Note: the PDK is modified. The flow below ran on ASAP7 with modified .lib files, in which the cells' delays, pin capacitances and power were randomly rescaled. The results are therefore not those of the original ASAP7. The other PDK files (.lef, .gds, wire RC) are unchanged.

`src/rtl/wb_cmd_master.sv`:
```
// wb_cmd_master: Wishbone classic single-access initiator.
// Takes read/write commands on a valid/ready port, runs one Wishbone
// cycle per command with an optional stb-high timeout, and returns
// read data or a timeout error on a valid/ready response port.
// Every output is driven straight from a register.

module wb_cmd_master #(
  parameter int ADDR_W  = 32,
  parameter int DATA_W  = 32,
  parameter int TIMEOUT = 255,
  parameter int TO_W    = 8
) (
  input  logic                  wb_clk_i,
  input  logic                  wb_rst_i,
  // command port
  input  logic                  cmd_valid,
  output logic                  cmd_ready,
  input  logic                  cmd_we,
  input  logic [DATA_W/8-1:0]   cmd_sel,
  input  logic [ADDR_W-1:0]     cmd_adr,
  input  logic [DATA_W-1:0]     cmd_dat,
  // response port
  output logic                  rsp_valid,
  input  logic                  rsp_ready,
  output logic [DATA_W-1:0]     rsp_dat,
  output logic                  rsp_err,
  // Wishbone initiator side
  output logic                  wbm_cyc_o,
  output logic                  wbm_stb_o,
  output logic                  wbm_we_o,
  output logic [DATA_W/8-1:0]   wbm_sel_o,
  output logic [ADDR_W-1:0]     wbm_adr_o,
  output logic [DATA_W-1:0]     wbm_dat_o,
  input  logic                  wbm_ack_i,
  input  logic [DATA_W-1:0]     wbm_dat_i,
  // status
  output logic                  busy
);

  // Last counter value before the bus cycle is abandoned. Only
  // meaningful when TIMEOUT is non-zero.
  localparam logic [TO_W-1:0] TO_LAST = TO_W'(TIMEOUT - 1);
  localparam bit              TO_EN   = (TIMEOUT != 0);

  typedef enum logic [1:0] {
    ST_IDLE = 2'd0,
    ST_BUS  = 2'd1,
    ST_RESP = 2'd2
  } state_t;

  state_t                state_r;
  state_t                state_s;

  logic                  cmd_ready_r;
  logic                  rsp_valid_r;
  logic                  busy_r;
  logic [DATA_W-1:0]     rsp_dat_r,  rsp_dat_s;
  logic                  rsp_err_r,  rsp_err_s;
  logic                  cyc_r,      cyc_s;
  logic                  stb_r,      stb_s;
  logic                  we_r,       we_s;
  logic [DATA_W/8-1:0]   sel_r,      sel_s;
  logic [ADDR_W-1:0]     adr_r,      adr_s;
  logic [DATA_W-1:0]     dat_o_r,    dat_o_s;
  logic [TO_W-1:0]       cnt_r,      cnt_s;

  logic                  accept_s;
  logic                  timeout_s;
  logic                  rsp_done_s;

  // Handshake and abort qualifiers shared by the next-state and output logic.
  always_comb begin
    accept_s   = cmd_valid & cmd_ready_r;
    rsp_done_s = rsp_valid_r & rsp_ready;
    if (TO_EN) begin
      timeout_s = (cnt_r == TO_LAST);
    end else begin
      timeout_s = 1'b0;
    end
  end

  // State register; reset drops the in-flight transaction without a response.
  always_ff @(posedge wb_clk_i or posedge wb_rst_i) begin
    if (wb_rst_i) begin
      state_r <= ST_IDLE;
    end else begin
      state_r <= state_s;
    end
  end

  // Next-state decode; ack takes priority over a coincident timeout.
  always_comb begin
    state_s = state_r;
    case (state_r)
      ST_IDLE: begin
        if (accept_s) begin
          state_s = ST_BUS;
        end else begin
          state_s = ST_IDLE;
        end
      end
      ST_BUS: begin
        if (wbm_ack_i) begin
          state_s = ST_RESP;
        end else if (timeout_s) begin
          state_s = ST_RESP;
        end else begin
          state_s = ST_BUS;
        end
      end
      ST_RESP: begin
        if (rsp_done_s) begin
          state_s = ST_IDLE;
        end else begin
          state_s = ST_RESP;
        end
      end
      default: begin
        state_s = ST_IDLE;
      end
    endcase
  end

  // Next values of the bus and response registers; everything holds by default.
  always_comb begin
    rsp_dat_s = rsp_dat_r;
    rsp_err_s = rsp_err_r;
    cyc_s     = cyc_r;
    stb_s     = stb_r;
    we_s      = we_r;
    sel_s     = sel_r;
    adr_s     = adr_r;
    dat_o_s   = dat_o_r;
    cnt_s     = cnt_r;
    case (state_r)
      ST_IDLE: begin
        if (accept_s) begin
          // Write data is forwarded for reads too; the slave ignores it.
          cyc_s   = 1'b1;
          stb_s   = 1'b1;
          we_s    = cmd_we;
          sel_s   = cmd_sel;
          adr_s   = cmd_adr;
          dat_o_s = cmd_dat;
          cnt_s   = '0;
        end else begin
          cnt_s   = cnt_r;
        end
      end
      ST_BUS: begin
        if (wbm_ack_i) begin
          cyc_s     = 1'b0;
          stb_s     = 1'b0;
          rsp_err_s = 1'b0;
          if (we_r) begin
            rsp_dat_s = '0;
          end else begin
            rsp_dat_s = wbm_dat_i;
          end
        end else if (timeout_s) begin
          cyc_s     = 1'b0;
          stb_s     = 1'b0;
          rsp_err_s = 1'b1;
          rsp_dat_s = '0;
        end else begin
          cnt_s     = cnt_r + TO_W'(1);
        end
      end
      ST_RESP: begin
        // Response fields stay frozen until the consumer takes them.
        rsp_dat_s = rsp_dat_r;
        rsp_err_s = rsp_err_r;
      end
      default: begin
        cyc_s = 1'b0;
        stb_s = 1'b0;
      end
    endcase
  end

  // Output registers; handshake flags mirror the state being entered.
  always_ff @(posedge wb_clk_i or posedge wb_rst_i) begin
    if (wb_rst_i) begin
      cmd_ready_r <= 1'b0;
      rsp_valid_r <= 1'b0;
      busy_r      <= 1'b0;
      rsp_dat_r   <= '0;
      rsp_err_r   <= 1'b0;
      cyc_r       <= 1'b0;
      stb_r       <= 1'b0;
      we_r        <= 1'b0;
      sel_r       <= '0;
      adr_r       <= '0;
      dat_o_r     <= '0;
      cnt_r       <= '0;
    end else begin
      cmd_ready_r <= (state_s == ST_IDLE);
      rsp_valid_r <= (state_s == ST_RESP);
      busy_r      <= (state_s != ST_IDLE);
      rsp_dat_r   <= rsp_dat_s;
      rsp_err_r   <= rsp_err_s;
      cyc_r       <= cyc_s;
      stb_r       <= stb_s;
      we_r        <= we_s;
      sel_r       <= sel_s;
      adr_r       <= adr_s;
      dat_o_r     <= dat_o_s;
      cnt_r       <= cnt_s;
    end
  end

  assign cmd_ready = cmd_ready_r;
  assign rsp_valid = rsp_valid_r;
  assign rsp_dat   = rsp_dat_r;
  assign rsp_err   = rsp_err_r;
  assign wbm_cyc_o = cyc_r;
  assign wbm_stb_o = stb_r;
  assign wbm_we_o  = we_r;
  assign wbm_sel_o = sel_r;
  assign wbm_adr_o = adr_r;
  assign wbm_dat_o = dat_o_r;
  assign busy      = busy_r;

endmodule

```
`config.mk`:
```
export PLATFORM = asap7
export DESIGN_NAME = wb_cmd_master
export DESIGN_NICKNAME = d
export VERILOG_FILES = /design/src/rtl/wb_cmd_master.sv
export SDC_FILE = /design/constraint.sdc
export NUM_CORES = 1
export LEC_CHECK = 0
export ABC_AREA = 1
export BUFFER_PORTS_ARGS = -buffer_cell BUFx2_ASAP7_75t_R
export CORE_MARGIN = 1.2
export CORE_UTILIZATION = 30
export CORNER = TC
export CTS_CLUSTER_DIAMETER = 20
export DETAILED_ROUTE_END_ITERATION = 7
export GPL_TIMING_DRIVEN = 0
export REMOVE_ABC_BUFFERS = 1
export SLEW_MARGIN = 20
export SYNTH_ARGS = -nofsm -noshare
export SYNTH_HDL_FRONTEND = slang
export SYNTH_SLANG_ARGS = --single-unit
export TC_NLDM_LIB_FILES = /design/modified/asap7sc7p5t_AO_RVT_TT_nldm_211120.lib /design/modified/asap7sc7p5t_INVBUF_RVT_TT_nldm_220122.lib /design/modified/asap7sc7p5t_OA_RVT_TT_nldm_211120.lib /design/modified/asap7sc7p5t_SIMPLE_RVT_TT_nldm_211120.lib /design/modified/asap7sc7p5t_SEQ_RVT_TT_nldm_220123.lib
```
`constraint.sdc`:
```
# times in ps, capacitances in fF
create_clock -name wb_clk_i -period 351 [get_ports wb_clk_i]
set_input_delay 52.65 -clock wb_clk_i [delete_from_list [all_inputs] [get_ports wb_clk_i]]
set_output_delay 52.65 -clock wb_clk_i [all_outputs]
set_load 0.5 [all_outputs]
```
`asap7_excerpts/config.mk`:
```
# Excerpt of asap7/config.mk
# A value set with ?= is a default, which the design's own settings replace.
export DONT_USE_CELLS          = *x1p*_ASAP7* *xp*_ASAP7*
export DONT_USE_CELLS          += SDF* ICG*
export IO_PLACER_H             ?= M4
export IO_PLACER_V             ?= M5
export MIN_ROUTING_LAYER       ?= M2
export MIN_CLK_ROUTING_LAYER   ?= M4
export MAX_ROUTING_LAYER       ?= M7
```
`asap7_excerpts/tech.lef`:
```
# Excerpt of asap7/lef/asap7_tech_1x_201209.lef
LAYER M1
  TYPE ROUTING ;
  DIRECTION VERTICAL ;
  PITCH 0.036 ;
  WIDTH 0.018 ;
END M1
LAYER M2
  TYPE ROUTING ;
  DIRECTION HORIZONTAL ;
  WIDTH 0.018 ;
  PITCH 0.045 0.036 ;
END M2
LAYER M3
  TYPE ROUTING ;
  DIRECTION VERTICAL ;
  PITCH 0.036 ;
  WIDTH 0.018 ;
END M3
LAYER M4
  TYPE ROUTING ;
  DIRECTION HORIZONTAL ;
  PITCH 0.048 ;
  WIDTH 0.024 ;
END M4
LAYER M5
  TYPE ROUTING ;
  DIRECTION VERTICAL ;
  PITCH 0.048 ;
  WIDTH 0.024 ;
END M5
LAYER M6
  TYPE ROUTING ;
  DIRECTION HORIZONTAL ;
  PITCH 0.064 ;
  WIDTH 0.032 ;
END M6
LAYER M7
  TYPE ROUTING ;
  DIRECTION VERTICAL ;
  PITCH 0.064 ;
  WIDTH 0.032 ;
  TYPE ROUTING ;
  DIRECTION VERTICAL ;
END M7
# Excerpt of asap7/lef/asap7sc7p5t_28_R_1x_220121a.lef
SITE asap7sc7p5t
  CLASS CORE ;
  SIZE 0.054 BY 0.270 ;
END asap7sc7p5t
```
`asap7_excerpts/setRC.tcl`:
```
# Excerpt of asap7/setRC.tcl
# Resistance in kohm and capacitance in fF, per um of wire. Final timing uses extracted values instead.
set_layer_rc -layer M2 -resistance 4.62311E-02 -capacitance 1.84542E-01
set_layer_rc -layer M3 -resistance 3.63251E-02 -capacitance 1.53955E-01
set_layer_rc -layer M4 -resistance 2.03083E-02 -capacitance 1.89434E-01
set_layer_rc -layer M5 -resistance 1.93005E-02 -capacitance 1.71593E-01
set_layer_rc -layer M6 -resistance 1.18619E-02 -capacitance 1.76146E-01
set_layer_rc -layer M7 -resistance 1.25311E-02 -capacitance 1.47030E-01
set_wire_rc -signal -resistance 3.23151E-02 -capacitance 1.73323E-01
set_wire_rc -clock -resistance 5.13971E-02 -capacitance 1.44549E-01
```
`asap7_excerpts/modified/cells.lib`:
```
/* modified .lib (not the original values) */
/* An excerpt, not the whole library; the values are the modified ones that the flow read. It holds,
   for a selection of cell families, the type with the most total area after synthesis of the first
   run. It also covers part of the worst setup path after synthesis of the first run. Some of that
   path's arcs have their delay table, with only the index points near the path's slews and loads.
   Where several tables fit an arc's edges, the slowest sets its delay; tables that set no delay on
   this path are left out. The other tables are samples, cut to their first index points. All files
   have the units and conditions of the first. Everything else is left out. */
/* /design/modified/asap7sc7p5t_AO_RVT_TT_nldm_211120.lib (modified) */
library (asap7sc7p5t_AO_RVT_TT_nldm_211120) {
  delay_model : table_lookup;
  capacitive_load_unit (1,ff);
  leakage_power_unit : "1pW";
  time_unit : "1ps";
  voltage_unit : "1V";
  input_threshold_pct_fall : 50;
  input_threshold_pct_rise : 50;
  nom_voltage : 0.7;
  output_threshold_pct_fall : 50;
  output_threshold_pct_rise : 50;
  slew_lower_threshold_pct_fall : 10;
  slew_lower_threshold_pct_rise : 10;
  slew_upper_threshold_pct_fall : 90;
  slew_upper_threshold_pct_rise : 90;
  lu_table_template (delay_template_7x7_x1) {
    variable_1 : input_net_transition;
    variable_2 : total_output_net_capacitance;
  }
  power_lut_template (power_template_7x7_x1) {
    variable_1 : input_transition_time;
    variable_2 : total_output_net_capacitance;
  }
  cell (AO21x1_ASAP7_75t_R) {
    area : 0.08748;
    leakage_power () {
      value : 66.7332;
    }
    pin (Y) {
      direction : output;
      function : "(A1 * A2) + (B)";
      timing () {
        related_pin : "A1";
        timing_sense : positive_unate;
        timing_type : combinational;
        cell_rise (delay_template_7x7_x1) {
          index_1 ("5, 10, 20");
          index_2 ("0.72, 1.44");
          values ( \
            "12.9579, 15.5013", \
            "13.819, 16.361", \
            "15.4005, 17.9453" \
          );
        }
      }
      internal_power () {
        related_pin : "B";
        when : "(!A1 * !A2)";
        rise_power (power_template_7x7_x1) {
          index_1 ("5, 10");
          index_2 ("0.72, 1.44, 2.88");
          values ( \
            "0.122297, 0.127202, 0.131218", \
            "0.117264, 0.121892, 0.126055" \
          );
        }
      }
    }
    pin (A1) {
      direction : input;
      capacitance : 0.467061;
    }
    pin (A2) {
      direction : input;
      capacitance : 0.478817;
    }
    pin (B) {
      direction : input;
      capacitance : 0.479419;
    }
  }
}
/* /design/modified/asap7sc7p5t_INVBUF_RVT_TT_nldm_220122.lib (modified) */
library (asap7sc7p5t_INVBUF_RVT_TT_nldm_211120) {
  lu_table_template (delay_template_7x7_x1) {
    variable_1 : input_net_transition;
    variable_2 : total_output_net_capacitance;
  }
  cell (BUFx2_ASAP7_75t_R) {
    area : 0.0729;
    leakage_power () {
      value : 79.1271;
    }
    pin (Y) {
      direction : output;
      function : "A";
    }
    pin (A) {
      direction : input;
      capacitance : 0.496879;
    }
  }
  cell (BUFx4f_ASAP7_75t_R) {
    area : 0.11664;
    pin (Y) {
      direction : output;
      function : "A";
      timing () {
        related_pin : "A";
        timing_sense : positive_unate;
        timing_type : combinational;
        cell_rise (delay_template_7x7_x1) {
          index_1 ("20, 40, 80");
          index_2 ("5.76, 11.52");
          values ( \
            "24.9797, 31.0523", \
            "30.2426, 36.3925", \
            "37.3994, 43.5519" \
          );
        }
      }
    }
    pin (A) {
      direction : input;
      capacitance : 0.933897;
    }
  }
  cell (INVx1_ASAP7_75t_R) {
    area : 0.04374;
    leakage_power () {
      value : 22.5099;
    }
    pin (Y) {
      direction : output;
      function : "!A";
      timing () {
        related_pin : "A";
        timing_sense : negative_unate;
        timing_type : combinational;
        cell_rise (delay_template_7x7_x1) {
          index_1 ("5, 10");
          index_2 ("0.72, 1.44");
          values ( \
            "7.18344, 10.2349", \
            "9.04733, 12.0805" \
          );
        }
      }
    }
    pin (A) {
      direction : input;
      capacitance : 0.42775;
    }
  }
}
/* /design/modified/asap7sc7p5t_OA_RVT_TT_nldm_211120.lib (modified) */
library (asap7sc7p5t_OA_RVT_TT_nldm_211120) {
  lu_table_template (delay_template_7x7_x1) {
    variable_1 : input_net_transition;
    variable_2 : total_output_net_capacitance;
  }
  cell (OAI21x1_ASAP7_75t_R) {
    area : 0.11664;
    leakage_power () {
      value : 102.262;
    }
    pin (Y) {
      direction : output;
      function : "(!A1 * !A2) + (!B)";
      timing () {
        related_pin : "B";
        timing_sense : negative_unate;
        timing_type : combinational;
        when : "(!A1 * A2)";
        cell_rise (delay_template_7x7_x1) {
          index_1 ("10, 20");
          index_2 ("0.72, 1.44, 2.88");
          values ( \
            "5.32177, 6.45776, 8.49884", \
            "7.04228, 8.59355, 11.1218" \
          );
        }
      }
    }
    pin (A1) {
      direction : input;
      capacitance : 0.812052;
    }
    pin (A2) {
      direction : input;
      capacitance : 0.695323;
    }
    pin (B) {
      direction : input;
      capacitance : 0.913004;
    }
  }
}
/* /design/modified/asap7sc7p5t_SIMPLE_RVT_TT_nldm_211120.lib (modified) */
library (asap7sc7p5t_SIMPLE_RVT_TT_nldm_211120) {
  lu_table_template (delay_template_7x7_x1) {
    variable_1 : input_net_transition;
    variable_2 : total_output_net_capacitance;
  }
  power_lut_template (power_template_7x7_x1) {
    variable_1 : input_transition_time;
    variable_2 : total_output_net_capacitance;
  }
  cell (AND2x2_ASAP7_75t_R) {
    area : 0.08748;
    leakage_power () {
      value : 58.4165;
    }
    pin (Y) {
      direction : output;
      function : "(A * B)";
      timing () {
        related_pin : "A";
        timing_sense : positive_unate;
        timing_type : combinational;
        cell_rise (delay_template_7x7_x1) {
          index_1 ("5, 10, 20");
          index_2 ("1.44, 2.88");
          values ( \
            "16.4821, 19.5214", \
            "17.5095, 20.5397", \
            "19.4677, 22.4926" \
          );
        }
      }
    }
    pin (A) {
      direction : input;
      capacitance : 0.401161;
    }
    pin (B) {
      direction : input;
      capacitance : 0.436847;
    }
  }
  cell (NAND2x1_ASAP7_75t_R) {
    area : 0.08748;
    leakage_power () {
      value : 34.6695;
    }
    pin (Y) {
      direction : output;
      function : "(!A) + (!B)";
      timing () {
        related_pin : "A";
        timing_sense : negative_unate;
        timing_type : combinational;
        cell_rise (delay_template_7x7_x1) {
          index_1 ("20, 40");
          index_2 ("0.72, 1.44");
          values ( \
            "20.1609, 24.0058", \
            "27.3043, 32.41" \
          );
        }
      }
    }
    pin (A) {
      direction : input;
      capacitance : 0.653521;
    }
    pin (B) {
      direction : input;
      capacitance : 0.653618;
    }
  }
  cell (NOR2x1_ASAP7_75t_R) {
    area : 0.08748;
    leakage_power () {
      value : 55.8027;
    }
    pin (Y) {
      direction : output;
      function : "(!A * !B)";
      internal_power () {
        related_pin : "B";
        rise_power (power_template_7x7_x1) {
          index_1 ("5, 10");
          index_2 ("0.72, 1.44");
          values ( \
            "0.223519, 0.2279", \
            "0.216433, 0.223173" \
          );
        }
      }
    }
    pin (A) {
      direction : input;
      capacitance : 0.841142;
    }
    pin (B) {
      direction : input;
      capacitance : 0.854431;
    }
  }
  cell (NOR2x2_ASAP7_75t_R) {
    area : 0.1458;
    pin (Y) {
      direction : output;
      function : "(!A * !B)";
      timing () {
        related_pin : "A";
        timing_sense : negative_unate;
        timing_type : combinational;
        cell_fall (delay_template_7x7_x1) {
          index_1 ("40, 80, 160");
          index_2 ("1.44, 2.88, 5.76");
          values ( \
            "17.6919, 21.4721, 27.4339", \
            "23.7983, 28.6778, 36.9811", \
            "32.2275, 38.9331, 50.1144" \
          );
        }
      }
    }
    pin (A) {
      direction : input;
      capacitance : 1.62186;
    }
    pin (B) {
      direction : input;
      capacitance : 1.7227;
    }
  }
  cell (OR3x1_ASAP7_75t_R) {
    area : 0.08748;
    leakage_power () {
      value : 48.4054;
    }
    pin (Y) {
      direction : output;
      function : "(A) + (B) + (C)";
      timing () {
        related_pin : "A";
        timing_sense : positive_unate;
        timing_type : combinational;
        cell_rise (delay_template_7x7_x1) {
          index_1 ("5, 10, 20");
          index_2 ("0.72, 1.44, 2.88");
          values ( \
            "9.71243, 11.9464, 16.1919", \
            "10.9357, 13.1655, 17.4177", \
            "13.0344, 15.2696, 19.5265" \
          );
        }
      }
    }
    pin (A) {
      direction : input;
      capacitance : 0.449547;
    }
    pin (B) {
      direction : input;
      capacitance : 0.420327;
    }
    pin (C) {
      direction : input;
      capacitance : 0.420544;
    }
  }
  cell (TIEHIx1_ASAP7_75t_R) {
    area : 0.04374;
    leakage_power () {
      value : 0.359502;
    }
    pin (H) {
      direction : output;
      function : "1";
    }
  }
  cell (XNOR2x2_ASAP7_75t_R) {
    area : 0.16038;
    leakage_power () {
      value : 118.269;
    }
    pin (Y) {
      direction : output;
      function : "(A * B) + (!A * !B)";
      timing () {
        related_pin : "A";
        timing_sense : positive_unate;
        timing_type : combinational;
        when : "B";
        cell_rise (delay_template_7x7_x1) {
          index_1 ("5, 10, 20");
          index_2 ("1.44, 2.88");
          values ( \
            "19.4394, 22.72", \
            "20.4643, 23.7446", \
            "22.46, 25.7294" \
          );
        }
      }
    }
    pin (A) {
      direction : input;
      capacitance : 0.787851;
    }
    pin (B) {
      direction : input;
      capacitance : 0.761682;
    }
  }
}
/* /design/modified/asap7sc7p5t_SEQ_RVT_TT_nldm_220123.lib (modified) */
library (asap7sc7p5t_SEQ_RVT_TT_nldm_220123) {
  lu_table_template (delay_template_7x7) {
    variable_1 : input_net_transition;
    variable_2 : total_output_net_capacitance;
  }
  power_lut_template (passive_power_template_7x1) {
    variable_1 : input_transition_time;
  }
  cell (DFFASRHQNx1_ASAP7_75t_R) {
    area : 0.37908;
    leakage_power () {
      value : 193.332;
    }
    pin (QN) {
      direction : output;
      function : "IQN";
      timing () {
        related_pin : "CLK";
        timing_sense : non_unate;
        timing_type : rising_edge;
        cell_rise (delay_template_7x7) {
          index_1 ("5, 10");
          index_2 ("2.88, 5.76");
          values ( \
            "76.7019, 93.3483", \
            "78.7419, 95.3893" \
          );
        }
      }
    }
    pin (CLK) {
      direction : input;
      capacitance : 0.430496;
      internal_power () {
        when : "(!D * !RESETN * !SETN * !QN)";
        rise_power (passive_power_template_7x1) {
          index_1 ("5, 10");
          values ( \
            "0.170889, 0.169029" \
          );
        }
      }
    }
    pin (D) {
      direction : input;
      capacitance : 0.522361;
    }
    pin (RESETN) {
      direction : input;
      capacitance : 0.688005;
    }
    pin (SETN) {
      direction : input;
      capacitance : 1.00389;
    }
    ff (IQN,IQNN) {
      clear : "!SETN";
      clocked_on : "CLK";
      next_state : "!D";
      preset : "!RESETN";
    }
  }
}
```
The following results are with the modified .lib, not the original.
## Yosys cells after proc, flatten, opt, wreduce, memory -nomap -nowiden

Index checks and enable logic that the tools add are counted.

| storage, ports and cells | value |
|---|---|
| output and inout port bits | 107 |
| bits in registers | 116 |

| cells by class | value |
|---|---|
| multiplexer cells | 18 |
| add/sub/neg operators | 1 |
| reduce and logical (&&, ||, !) cells | 9 |
| equal/unequal tests | 8 |
| bitwise logic cells | 3 |

Operators with widths:

| operator | count |
|---|---|
| 2-to-1 mux 32 bit | 3 |
| 2-to-1 mux 8 bit | 3 |
| one-hot mux 8 bit (2 select lines) | 1 |
| adder 8 x 1 -> 8 bit, second input constant | 1 |
| equality test 8 bit, second input constant | 1 |
| 2-to-1 mux 1 bit | 6 |
| 2-to-1 mux 2 bit | 3 |
| != test 2 bit, second input constant | 3 |
| one-hot mux 2 bit (3 select lines) | 1 |
| nonzero test 2 bit | 3 |
| equality test 2 bit, second input constant | 2 |
| zero test 2 bit | 2 |
| AND reduction 2 bit | 2 |
| AND reduction 4 bit | 1 |
| != test 3 bit, second input constant | 1 |
| one-hot mux 1 bit (3 select lines) | 1 |
| AND reduction 3 bit | 1 |
| AND 1 bit | 2 |
| equality test 2 x 1 -> 1 bit, second input constant | 1 |
| inverter 1 bit | 1 |

## Depth between registers and ports, before layout

Gate-level depths: netlist of the first run.

| depth | value |
|---|---|
| depth in word-level cells | 5 |
| gate-level depth with buffers | 8 |
| depth with buffers taken out | 7 |

## Least setup slack after synthesis of the first run

OpenSTA, ideal clock, no wires.

| timing | value |
|---|---|
| path kind | register -> register |
| start | register cnt_r[2] |
| end | register cnt_r[2] |
| stages on the path, launching flop included | 8 |
| data arrival time | 215.6 ps |
| library setup time | 29.7 ps |
| slack | 105.8 ps |
| cells stage by stage | DFFASRHQNx1 > NOR2x2 > NAND2x1 > OAI21x1 > OAI21x1 > BUFx4f > NAND2x1 > OAI21x1 |

| on the way | value |
|---|---|
| word-level cells in the longest chain between the ends | 4 |
| elaborated cells on any way between the ends | 7 |

RTL lines:

| item | line | text |
|---|---|---|
| start: declaration | 65 | `logic [TO_W-1:0] cnt_r, cnt_s;` |
| start signal: assignment | 208 | `cnt_r <= cnt_s;` |
| adder 8 x 1 -> 8 bit | 166 | `cnt_s = cnt_r + TO_W'(1);` |
| 2-to-1 mux 8 bit | 160 | `end else if (timeout_s) begin` |
| 2-to-1 mux 8 bit | 151 | `if (wbm_ack_i) begin` |
| one-hot mux 8 bit (2 select lines) | 135 | `case (state_r)` |

Several ways; a longest one is shown, not always the timed one. The select of a mux whose other input is x is not followed.
A chain may end at the register's enable or synchronous reset.

## Final worst setup path of the first run

| timing | value |
|---|---|
| start | register cnt_r[2] |
| end | register rsp_dat_r[19] (netlist: rsp_dat[19]) |

| on the way | value |
|---|---|
| word-level cells in the longest chain between the ends | 3 |

RTL lines:

| item | line | text |
|---|---|---|
| equality test 8 bit | 76 | `timeout_s = (cnt_r == TO_LAST);` |
| nonzero test 2 bit (no source line) | n/a |  |
| AND reduction 2 bit (no source line) | n/a |  |
| end signal: assignment | 200 | `rsp_dat_r <= rsp_dat_s;` |
| end: declaration | 57 | `logic [DATA_W-1:0] rsp_dat_r, rsp_dat_s;` |

No other way between the ends.

## Cells and area after synthesis of the first run, for the excerpt's cell types

Cells by type:

| library cell | count | area (um^2) |
|---|---|---|
| DFFASRHQNx1 | 115 | 43.594 |
| AO21x1 | 103 | 9.010 |
| NOR2x1 | 79 | 6.911 |
| INVx1 | 147 | 6.430 |
| OAI21x1 | 47 | 5.482 |
| OR3x1 | 34 | 2.974 |
| BUFx2 | 27 | 1.968 |
| NAND2x1 | 8 | 0.700 |
| AND2x2 | 4 | 0.350 |
| XNOR2x2 | 1 | 0.160 |
| NOR2x2 | 1 | 0.146 |
| BUFx4f | 1 | 0.117 |
| TIEHIx1 | 1 | 0.044 |
| other types (9) | 29 | 2.683 |
| all cells | 597 | 80.569 |

## Slew, load and delay along the worst setup path after synthesis of the first run

OpenSTA, ideal clock, no wires.

| start of the path | value |
|---|---|
| path kind | register -> register |
| launch clock arrival | 0.0 ps |

Arcs:

| library cell | pins | edge in and out | slew at the input (ps) | load (fF) | cell delay (ps) | arrival at the output (ps) |
|---|---|---|---|---|---|---|
| DFFASRHQNx1 | CLK->QN | rise->rise | 0.0 | 4.38 | 83.3 | 83.3 |
| NOR2x2 | A->Y | rise->fall | 61.1 | 2.00 | 22.6 | 105.9 |
| NAND2x1 | A->Y | fall->rise | 22.8 | 0.70 | 21.0 | 126.9 |
| OAI21x1 | A2->Y | rise->fall | 20.8 | 5.61 | 18.1 | 145.0 |
| OAI21x1 | A2->Y | fall->rise | 30.2 | 4.23 | 21.5 | 166.5 |
| BUFx4f | A->Y | rise->rise | 31.9 | 6.77 | 29.2 | 195.7 |
| NAND2x1 | B->Y | rise->fall | 19.5 | 0.91 | 13.9 | 209.6 |
| OAI21x1 | B->Y | fall->rise | 15.8 | 0.52 | 5.9 | 215.6 |

| at the end point | value |
|---|---|
| data arrival time | 215.6 ps |
| required time | 321.3 ps |
| slack | 105.8 ps |

The following results are with the modified .lib, not the original.
==> results.ini, run 1 <==
[outcome]
status = complete, no violations

[drt]
via_per_inst = 5.549
ant_nets = 0
drt_iter0_markers = 122
totalWireLength_um = 2082
wl_per_cell_um = 1.694
dr.pass1.iters = 3
dr_total_vias = 6820
drc = 0

[power]
power.density_nw_per_um2 = 13790
p_leak_nw = 53.11
peakVddDrop_uv = 4387

[cells_and_area]
final_nets = 1202
areaGrowthSynthToFinish_pct = 54.90
nFillCells = 1301
multi_input_area_um2 = 27.76
seq_area_um2 = 43.59
fin_area_um2 = 124.8
diodes = 0
fin_cells = 1229
fin_util_pct = 47.24
drive_gt1_share_pct = 41.21

[cts]
cts_tree = built
cts.htree.levels = 4
path_clk_slew_ps = 15
max-clock-path-buffers = 2
cts-root-buf = BUFx4
clock-sinks = 115
cts_inserted_buffers = 17
clk_latency_ps = 81

[setup_path]
path_delay_family = simple AND/OR/NAND/NOR gates
arrival_ps = 397
setup.worst_path.start_class = register
cp_common_cell = OAI21x1
endpoint = rsp_dat[19]
crit_type = register to register
cp.depth = 6
worstPathMaxFanout = 37
slowest_stage = DFFASRHQNx1
cp_num_buf_inv = 1
r2r_setup_slack_ps = 25
crit_required_ps = 422
rr_startpoint = cnt_r[2]
r2r-end = rsp_dat[19]
crit_start = cnt_r[2]
worstSetupEndpointType = register
slowest_delay_ps = 94
reg2reg_depth = 6
crit_chain = NOR2x2 > NAND2x1 > OAI21x1 > NAND2x2 > BUFx6f > OAI21x1

[timing]
relSlewSlack_pct = 36.19
rsz0062_at_grt = no
worst_slack_ps = 24.89
fmax_mhz = 3066
period_needed_ps = 326.1
min_period_over_period_pct = 92.91
hold_violations = 0
skew_ps = 5.022
slew_violations = 0
tightestPinTransition_ps = 204.2
fin_tns_setup_ps = 0
setup_viol = 0

[synthesis]
syn-cell-area_um2 = 80.57
avgSynthCellArea_um2 = 0.1350
ys_seq_area_share_pct = 54.11
syn_inst = 597
yosysUniqueCellTypes = 22
yosysWarnings = 1
yosys-top-cells-area = DFFASRHQNx1 (54%), AO21x1 (11%), NOR2x1 (8.6%), INVx1 (8.0%), OAI21x1 (6.8%)
ys_ff_latch = 115
netlist.area_leader.share_pct = 54.11
yosys.area.top_type = DFFASRHQNx1

[global_routing]
grt_pass1_wl_um = 3184
grt_pass1_vias = 6333
grt_overflow = 0
grt_use_total_pct = 6.973
grt_max_degree = 45

[place]
numPortBuffers = 212
place_area_um2 = 104.5
dpl.cell_count = 1020
dp_hpwl_um = 1434
dp_slack_ps = -134.9
gp_congestion = 0.5126

[floorplanning]
die_h_um = 18.79
start_util_pct = 30.50
dieArea_um2 = 353.0
ioPinCount = 213
core_area_um2 = 264.2
die_w_um = 18.79
num_rows = 60

[run]
cap_violations = 0

[hold_path]
holdCritPathClass = input port to register

==> per-layer routing <==
metal | share of wire, % | vias up | track usage [%] | wire length, um
M4 | 15 | 96 | 3.554 | 311
M5 | 3.9 | 0 | 2.174 | 82
M3 | 44 | 434 | 12.78 | 919
M7 | 0 | - | 0 | 0
M1 | - | 2697 | - | -
M2 | 37 | 3593 | 16.01 | 768
M6 | 0 | 0 | 0 | 0
==> synthesized netlist by cell type <==
cell type,number
AND3x1,3
INVx1,147
OR2x2,7
DFFASRHQNx1,115
NAND2x2,1
AND4x1,1
OR3x1,34
AOI21x1,2
BUFx4f,1
INVx2,2
NAND2x1,8
OA21x2,4
OR4x1,1
AO21x1,103
XNOR2x2,1
AND2x2,4
BUFx3,8
TIEHIx1,1
NOR2x2,1
BUFx2,27
NOR2x1,79
OAI21x1,47
==> tightest hold or removal path: cells and delay by family <==
| family | cells | cell delay [ps] |
|---|---|---|
| buffers and inverters | 2 | 33 |
| AOI/OAI and AO/OA | 1 | 15 |
==> stage by stage <==
step / total power [mW] / hold WS (ps)
floorplan: 1.043 / 47.07
global placement: 1.195 / 63.46
detailed placement: 1.304 / 63.85
CTS: 1.719 / 0.04929
global route: 1.819 / 0.03495
finish: 1.722 / 4.008
==> sequential cells by signal, summed over array words and instances (netlist names) <==
| name | count |
|---|---|
| rsp_valid | 1 |
| cmd_ready | 1 |
| wbm_stb_o | 1 |
| rsp_err | 1 |
| rsp_dat | 32 |
| wbm_adr_o | 32 |
| wbm_sel_o | 4 |
| cnt_r | 8 |
| wbm_we_o | 1 |
| wbm_dat_o | 32 |
| state_r | 1 |
| busy | 1 |
==> power by group <==
group | internal, mW | switching (mW) | leakage (nW)
sequential | 0.404 | 0.103 | 12.6
clock | 0.207 | 0.177 | 4.73
combinational | 0.447 | 0.383 | 35.8
==> what timing repair did <==
| item | 4_1_cts | 5_1_grt |
|---|---|---|
| resized for setup | 3 | 0 |
| endpoints found under the setup margin | 46 | 28 |
| setup buffers | 1 | 11 |
| endpoints found under the hold margin | 139 | 23 |
| hold buffers | 141 | 23 |
| pin swaps | 1 | 3 |
| gates cloned | 1 | 0 |
==> layout make-up <==
class | instances | area share (%)
clock inverters | 11 | 1.904
clock buffers | 21 | 3.727
tie cells | 115 | 4.030
multi-input cells | 297 | 22.24
well taps | 120 | 2.804
repair buffers | 401 | 25.07
inverters | 149 | 5.292
flip-flops and latches | 115 | 34.93
==> cell families after synthesis <==
logic type             count (synthesis)  synth area share [%]
AO/OA/AOI/OAI                        156                 18.78
XOR/XNOR                               1                0.1991
buffers and inverters                185                 11.58
flip-flops                           115                 54.11
other                                  1               0.05429
AND/OR/NAND/NOR                      139                 15.27
==> worst min-delay path by stage <==
stage	start	endpoint	slack, ps	depth (start not counted)
after global placement	rsp_ready	rsp_valid	63	2
after CTS	cmd_adr[17]	wbm_adr_o[17]	0.05	3
after floorplan	rsp_ready	rsp_valid	47	1
after global routing	cmd_adr[0]	wbm_adr_o[0]	0.03	3
after detailed placement	rsp_ready	rsp_valid	64	2
final	cmd_adr[0]	wbm_adr_o[0]	4	3
==> placed cells by master (no fill, tap or decap), drive strengths merged <==
| cell | n |
|---|---|
| XNOR2 | 1 |
| AO21 | 103 |
| OAI21 | 47 |
| NAND2 | 10 |
| AOI21 | 2 |
| INV | 154 |
| AND2 | 4 |
| OR2 | 7 |
| AND4 | 1 |
| OR4 | 1 |
| CKINVDC | 6 |
| DFFASRHQN | 115 |
| BUF | 422 |
| AND3 | 3 |
| NOR2 | 80 |
| OA21 | 4 |
| TIEHI | 115 |
| OR3 | 34 |
Note: power is estimated with default switching activity, not from simulation.
==> run 2, diff against run 1 <==
--- a/config.mk
+++ b/config.mk
@@ -13,7 +13,9 @@
 export CTS_CLUSTER_DIAMETER = 20
 export DETAILED_ROUTE_END_ITERATION = 7
 export GPL_TIMING_DRIVEN = 0
+export RECOVER_POWER = 25
 export REMOVE_ABC_BUFFERS = 1
+export SETUP_SLACK_MARGIN = 50.0
 export SLEW_MARGIN = 20
 export SYNTH_ARGS = -nofsm -noshare
 export SYNTH_HDL_FRONTEND = slang
The following results are with the modified .lib, not the original.
==> run 2 against run 1 <==
Effect of this change: power up 0.50%; design area up 0.29%; die area unchanged; clock power about the same; sequential cell count unchanged; sequential power about the same; global-route usage up 0.11 points; sequential share of layout area down 0.10 points; core utilization up 0.14 points; worst setup slack better by 37 ps; count of clock-buffer cells in the layout unchanged; first-iteration DRC count up 11%; critical endpoint is now wbm_we_o; largest cell class unchanged.
==> results.ini, run 2 (synthesis results as in run 1) <==
[outcome]
status = complete, no violations

[timing]
rsz0062_at_grt = no
whs_ps = 4.037  ; +0.02938 ps
hold_violations = 0  ; unchanged
setup_viol = 0  ; unchanged
slew_violations = 0  ; unchanged
relSlewSlack_pct = 2.131  ; -34 points
skew_ps = 5.159  ; +0.1364 ps
tightestPinTransition_ps = 313.2  ; +109.0 ps
min_period_over_period_pct = 82.24  ; -11 points
fin_tns_setup_ps = 0  ; unchanged
period_needed_ps = 288.7  ; -37.44 ps
fmax_mhz = 3464  ; +13%

[place]
place_area_um2 = 104.5  ; unchanged
gp_congestion = 0.5126  ; unchanged
dpl.cell_count = 1020  ; unchanged
numPortBuffers = 212  ; unchanged
dp_hpwl_um = 1434  ; unchanged

[floorplanning]
dieArea_um2 = 353.0  ; unchanged
ioPinCount = 213  ; unchanged
start_util_pct = 30.50  ; unchanged
core_area_um2 = 264.2  ; unchanged
num_rows = 60  ; unchanged
die_h_um = 18.79  ; unchanged
die_w_um = 18.79  ; unchanged

[cts]
cts-root-buf = BUFx4
cts_inserted_buffers = 17  ; unchanged
path_clk_slew_ps = 14  ; about the same
clock-sinks = 115  ; unchanged
cts.htree.levels = 4  ; unchanged
clk_latency_ps = 81  ; about the same
cts_tree = built
max-clock-path-buffers = 2  ; unchanged

[setup_path]
setup.worst_path.start_class = register
crit_required_ps = 298  ; -124 ps
crit_chain = INVx4 > BUFx2
reg2reg_depth = 8  ; +2
slowest_stage = DFFASRHQNx1
slowest_delay_ps = 81  ; -13 ps
worstPathMaxFanout = 33  ; -11%
arrival_ps = 236  ; -161 ps
crit_type = register to output pin
worstSetupEndpointType = output pin
cp_num_buf_inv = 2  ; +1
path_delay_family = flip-flops
cp.depth = 2  ; -4

[power]
power_frac_seq_pct = 29.3  ; -0.2 points
p_clk_share_pct = 22.1  ; -0.2 points
p_int_mw = 1.065  ; +0.57%
power_switching_mw = 0.6655  ; +0.39%
power_frac_comb_pct = 48.6  ; +0.4 points
power.density_nw_per_um2 = 13820  ; +0.21%
p_leak_nw = 53.45  ; +0.65%
peakVddDrop_uv = 4337  ; -1.1%
fin_total_pwr_mw = 1.730  ; +0.50%
p_sw_share_pct = 38.46  ; -0.043 points

[global_routing]
grt_pass1_wl_um = 3225  ; +1.3%
grt_use_total_pct = 7.083  ; +0.11 points
grt_max_degree = 45  ; unchanged
grt_pass1_vias = 6400  ; +1.1%
grt_overflow = 0  ; unchanged

[cells_and_area]
areaGrowthSynthToFinish_pct = 55.36
final_nets = 1209  ; +0.58%
most-common-layout-cells = BUFx2 (378), INVx1 (146), DFFASRHQNx1 (115), TIEHIx1 (115), AO21x1 (103)
diodes = 0  ; unchanged
drive_gt1_share_pct = 41.40  ; +0.19 points
nFillCells = 1312  ; +0.85%
fin_cells = 1236  ; +0.57%
fin_area_um2 = 125.2  ; +0.29%
final_common_cell = BUFx2

[hold_path]
holdPathStages = 3  ; unchanged
holdCritPathClass = input port to register

[drt]
wl_per_cell_um = 1.710  ; +0.91%
totalWireLength_um = 2113  ; +1.5%
ant_nets = 0  ; unchanged
drc = 0  ; unchanged
via_per_inst = 5.590  ; +0.73%
drt_iter0_markers = 136  ; +11%
dr_total_vias = 6909  ; +1.3%
dr.pass1.iters = 3  ; unchanged

[run]
cap_violations = 0  ; unchanged

-- run 2: cell type report --
class	instances	area (um2)	share of cell area [%]
Clock buffer	21	4.651	3.716
Multi-Input combinational cell	298	27.88	22.27
Inverter	149	6.590	5.265
Tie cell	115	5.030	4.019
Timing Repair Buffer	407	31.55	25.21
Sequential cell	115	43.59	34.83
Clock inverter	11	2.377	1.899
Tap cell	120	3.499	2.796
-- run 2: final timing paths --
path                                  to  slack [ps]         from
hold / removal              wbm_adr_o[0]           4   cmd_adr[0]
hold reg to reg              rsp_dat[26]          66  rsp_dat[26]
max in group asynchronous       cnt_r[2]          72     wb_rst_i
setup reg to reg            wbm_sel_o[2]          67    cmd_ready
setup / recovery                wbm_we_o          62     wbm_we_o
min in group asynchronous  wbm_adr_o[29]          77     wb_rst_i
-- run 2: metal layers --
| metal | share of wire, % | wire length [um] | vias to the layer above | track usage, % |
|---|---|---|---|---|
| M1 | - | - | 2713 | - |
| M2 | 37 | 778 | 3640 | 16.26 |
| M3 | 44 | 931 | 460 | 13.02 |
| M4 | 15 | 320 | 96 | 3.599 |
| M5 | 3.9 | 83 | 0 | 2.174 |
| M6 | 0 | 0 | 0 | 0 |
| M7 | 0 | 0 | - | 0 |
-- run 2: what timing repair did --
action | in CTS | in global routing
setup endpoints to repair | 82 | 10
endpoints found under the hold margin | 139 | 23
gates resized for setup | 4 | 3
setup buffers | 12 | 6
hold buffers | 141 | 23
cloned | 2 | 0
pin swaps | 5 | 0
-- run 2: per-stage QoR --
step | util (%) | setup WS [ps]
2_1_floorplan | - | -212.4
3_3_place_gp | 38.50 | -296.4
3_5_place_dp | 39.55 | -134.9
4_1_cts | 46.72 | 52.10
5_1_grt | 47.38 | 49.69
6_report | 47.38 | 62.33
-- run 2: power groups by stage --
stage / Sequential [mW] / Clock [mW] / Combinational, mW
2_1_floorplan: 0.495 / 0 / 0.548
3_3_place_gp: 0.464 / 0 / 0.731
3_5_place_dp: 0.510 / 0 / 0.794
4_1_cts: 0.506 / 0.393 / 0.836
5_1_grt: 0.519 / 0.407 / 0.903
6_report: 0.507 / 0.383 / 0.841
-- run 2: worst register-to-register path, stage by stage, from the launching register on --
cell and delay (ps):
DFFASRHQNx1 67, INVx2 12, AND4x2 32, BUFx10 28, BUFx12f 25, BUFx10 25, BUFx12f 27, BUFx10 28
AO21x1 20
==> run 3, diff against run 2 <==
==> constraint.sdc (replaced) <==
# times in ps, capacitances in fF
create_clock -name wb_clk_i -period 232 [get_ports wb_clk_i]
set_input_delay 34.8 -clock wb_clk_i [delete_from_list [all_inputs] [get_ports wb_clk_i]]
set_output_delay 34.8 -clock wb_clk_i [all_outputs]
set_load 0.5 [all_outputs]
The following results are with the modified .lib, not the original.
==> run 3 against run 2 <==
Effect of this change: the run now ends with negative setup slack unresolved; register-to-register slack got worse by 92 ps; clock skew rose by 0.16 ps; critical path depth rose by 7; final cell count rose by 20%; combinational power rose by 140%; clock power rose by 53%; first-iteration DRC count fell by 21%; count of clock-buffer cells in the layout did not move.
==> results.ini, run 3 (synthesis results as in run 1) <==
[cts]
max-clock-path-buffers = 2  ; unchanged
cts.htree.levels = 4  ; unchanged
cts-root-buf = BUFx4
path_clk_slew_ps = 15  ; about the same
clock-sinks = 115  ; unchanged
cts_tree = built
clk_latency_ps = 81  ; about the same
cts_inserted_buffers = 17  ; unchanged

[timing]
period_needed_ps = 257.1
setup_viol = 93  ; +93
slew_violations = 0  ; unchanged
skew_ps = 5.323  ; +0.1647 ps
tightestPinTransition_ps = 232.2  ; -81.00 ps
rsz0062_at_grt = yes
hold_violations = 0  ; unchanged
relSlewSlack_pct = 27.44  ; +25 points
min_period_over_period_pct = 110.8
worst_slack_ps = -25.06  ; -87.40 ps
fmax_mhz = 3890

[floorplanning]
dieArea_um2 = 353.0  ; unchanged
start_util_pct = 30.50  ; unchanged
die_h_um = 18.79  ; unchanged
core_area_um2 = 264.2  ; unchanged
num_rows = 60  ; unchanged
die_w_um = 18.79  ; unchanged
ioPinCount = 213  ; unchanged

[cells_and_area]
final_common_cell = BUFx2
seq_area_um2 = 43.59  ; unchanged
most-common-layout-cells = BUFx2 (377), BUFx3 (223), INVx1 (141), DFFASRHQNx1 (115), TIEHIx1 (115)
diodes = 0  ; unchanged
multi_input_area_um2 = 30.50  ; +9.4%
final_nets = 1454  ; +20%
fin_cells = 1481  ; +20%
areaGrowthSynthToFinish_pct = 91.48
drive_gt1_share_pct = 55.40  ; +14 points
nFillCells = 1138  ; -13%
fin_area_um2 = 154.3  ; +23%

[setup_path]
slowest_stage = DFFASRHQNx1
setup.worst_path.start_class = register
path_delay_family = buffers and inverters
crit_chain = INVx2 > AND4x2 > BUFx12f > BUFx12f > BUFx12f > BUFx12f > BUFx12f > NOR2x2 > AO21x1
arrival_ps = 329  ; +93 ps
worstPathMaxFanout = 8  ; -76%
cp_num_buf_inv = 6  ; +4
crit_type = register to register
worstSetupEndpointType = register
cp_common_cell = BUFx12f
crit_required_ps = 304  ; +6 ps
slowest_delay_ps = 67  ; -14 ps

[power]
power.density_nw_per_um2 = 21760  ; +57%
p_leak_nw = 78.59  ; +47%
peakVddDrop_uv = 10180  ; +130%

[drt]
wl_per_cell_um = 1.907  ; +12%
drc = 0  ; unchanged
dr.pass1.iters = 3  ; unchanged
drt_iter0_markers = 108  ; -21%
ant_nets = 0  ; unchanged
via_per_inst = 5.731  ; +2.5%
dr_total_vias = 8487  ; +23%
totalWireLength_um = 2824  ; +34%

[global_routing]
grt_use_total_pct = 8.902  ; +1.8 points
grt_pass1_vias = 7714  ; +21%
grt_overflow = 0  ; unchanged
grt_pass1_wl_um = 3991  ; +24%
grt_max_degree = 45  ; unchanged

[outcome]
violations = negative setup slack
status = finished, violations left

[place]
dp_hpwl_um = 1434  ; unchanged
dpl.cell_count = 1020  ; unchanged
place_area_um2 = 104.5  ; unchanged
gp_congestion = 0.5126  ; unchanged
numPortBuffers = 212  ; unchanged

[hold_path]
holdCritPathClass = input port to register

[run]
cap_violations = 0  ; unchanged

## run 3: tightest hold or removal path, stage by stage
cell    delay [ps]
BUFx2           16
BUFx2           18
BUFx2           17
AO21x1          15
## run 3: area by class of cell
type | count | share of cell area (%)
Clock buffer | 21 | 3.015
Clock inverter | 11 | 1.540
Inverter | 149 | 4.376
Multi-Input combinational cell | 299 | 19.77
Sequential cell | 115 | 28.26
Tap cell | 120 | 2.268
Tie cell | 115 | 3.261
Timing Repair Buffer | 650 | 37.47
Timing Repair inverter | 1 | 0.03780
## run 3: final timing paths
path / slack (ps) / from / end / cells after the start
setup / recovery: -25 / cmd_ready / wbm_adr_o[22] / 9
hold / removal: 3 / cmd_dat[5] / wbm_dat_o[5] / 4
setup reg to reg: -25 / cmd_ready / wbm_adr_o[22] / 9
hold reg to reg: 66 / rsp_dat[3] / rsp_dat[3] / 2
max in group asynchronous: 19 / wb_rst_i / rsp_dat[19] / 6
min in group asynchronous: 51 / wb_rst_i / wbm_adr_o[12] / 5
## run 3: report_power, final
part           internal, mW  switching [mW]  leakage (nW)
combinational          1.15           0.857          61.2
clock                 0.314           0.271          4.73
sequential            0.612           0.148          12.6
## run 3: metal layers
metal  part of all wire (%)  global-route usage [%]  wire [um]  vias up
M1                        -                       -          -     3205
M2                       33                   19.40        940     4541
M3                       50                   18.25       1420      637
M4                       13                   3.744        374      104
M5                      3.2                   2.151         89        0
M6                        0                       0          0        0
M7                        0                       0          0        -
## run 3: metrics by stage
step,hold WS [ps],power [mW],TNS [ps],worst slack [ps],utilization [%]
floorplan,29.22,1.511,-36080,-331.4,-
global placement,45.61,1.709,-60446,-415.4,38.50
detailed placement,46.00,1.972,-12361,-236.0,39.55
CTS,-1.800,3.146,-1609,-30.41,55.28
global route,-0.9066,3.505,-2117,-29.97,58.39
finish,3.172,3.356,-1454,-25.06,58.39
## run 3: timing repair
item / CTS / global route
gates resized for setup: 221 / 29
pin swaps: 56 / 26
endpoints found under the setup margin: 222 / 222
hold endpoints to repair: 139 / 38
gates cloned: 19 / 0
hold buffers: 233 / 38
setup buffers: 90 / 49
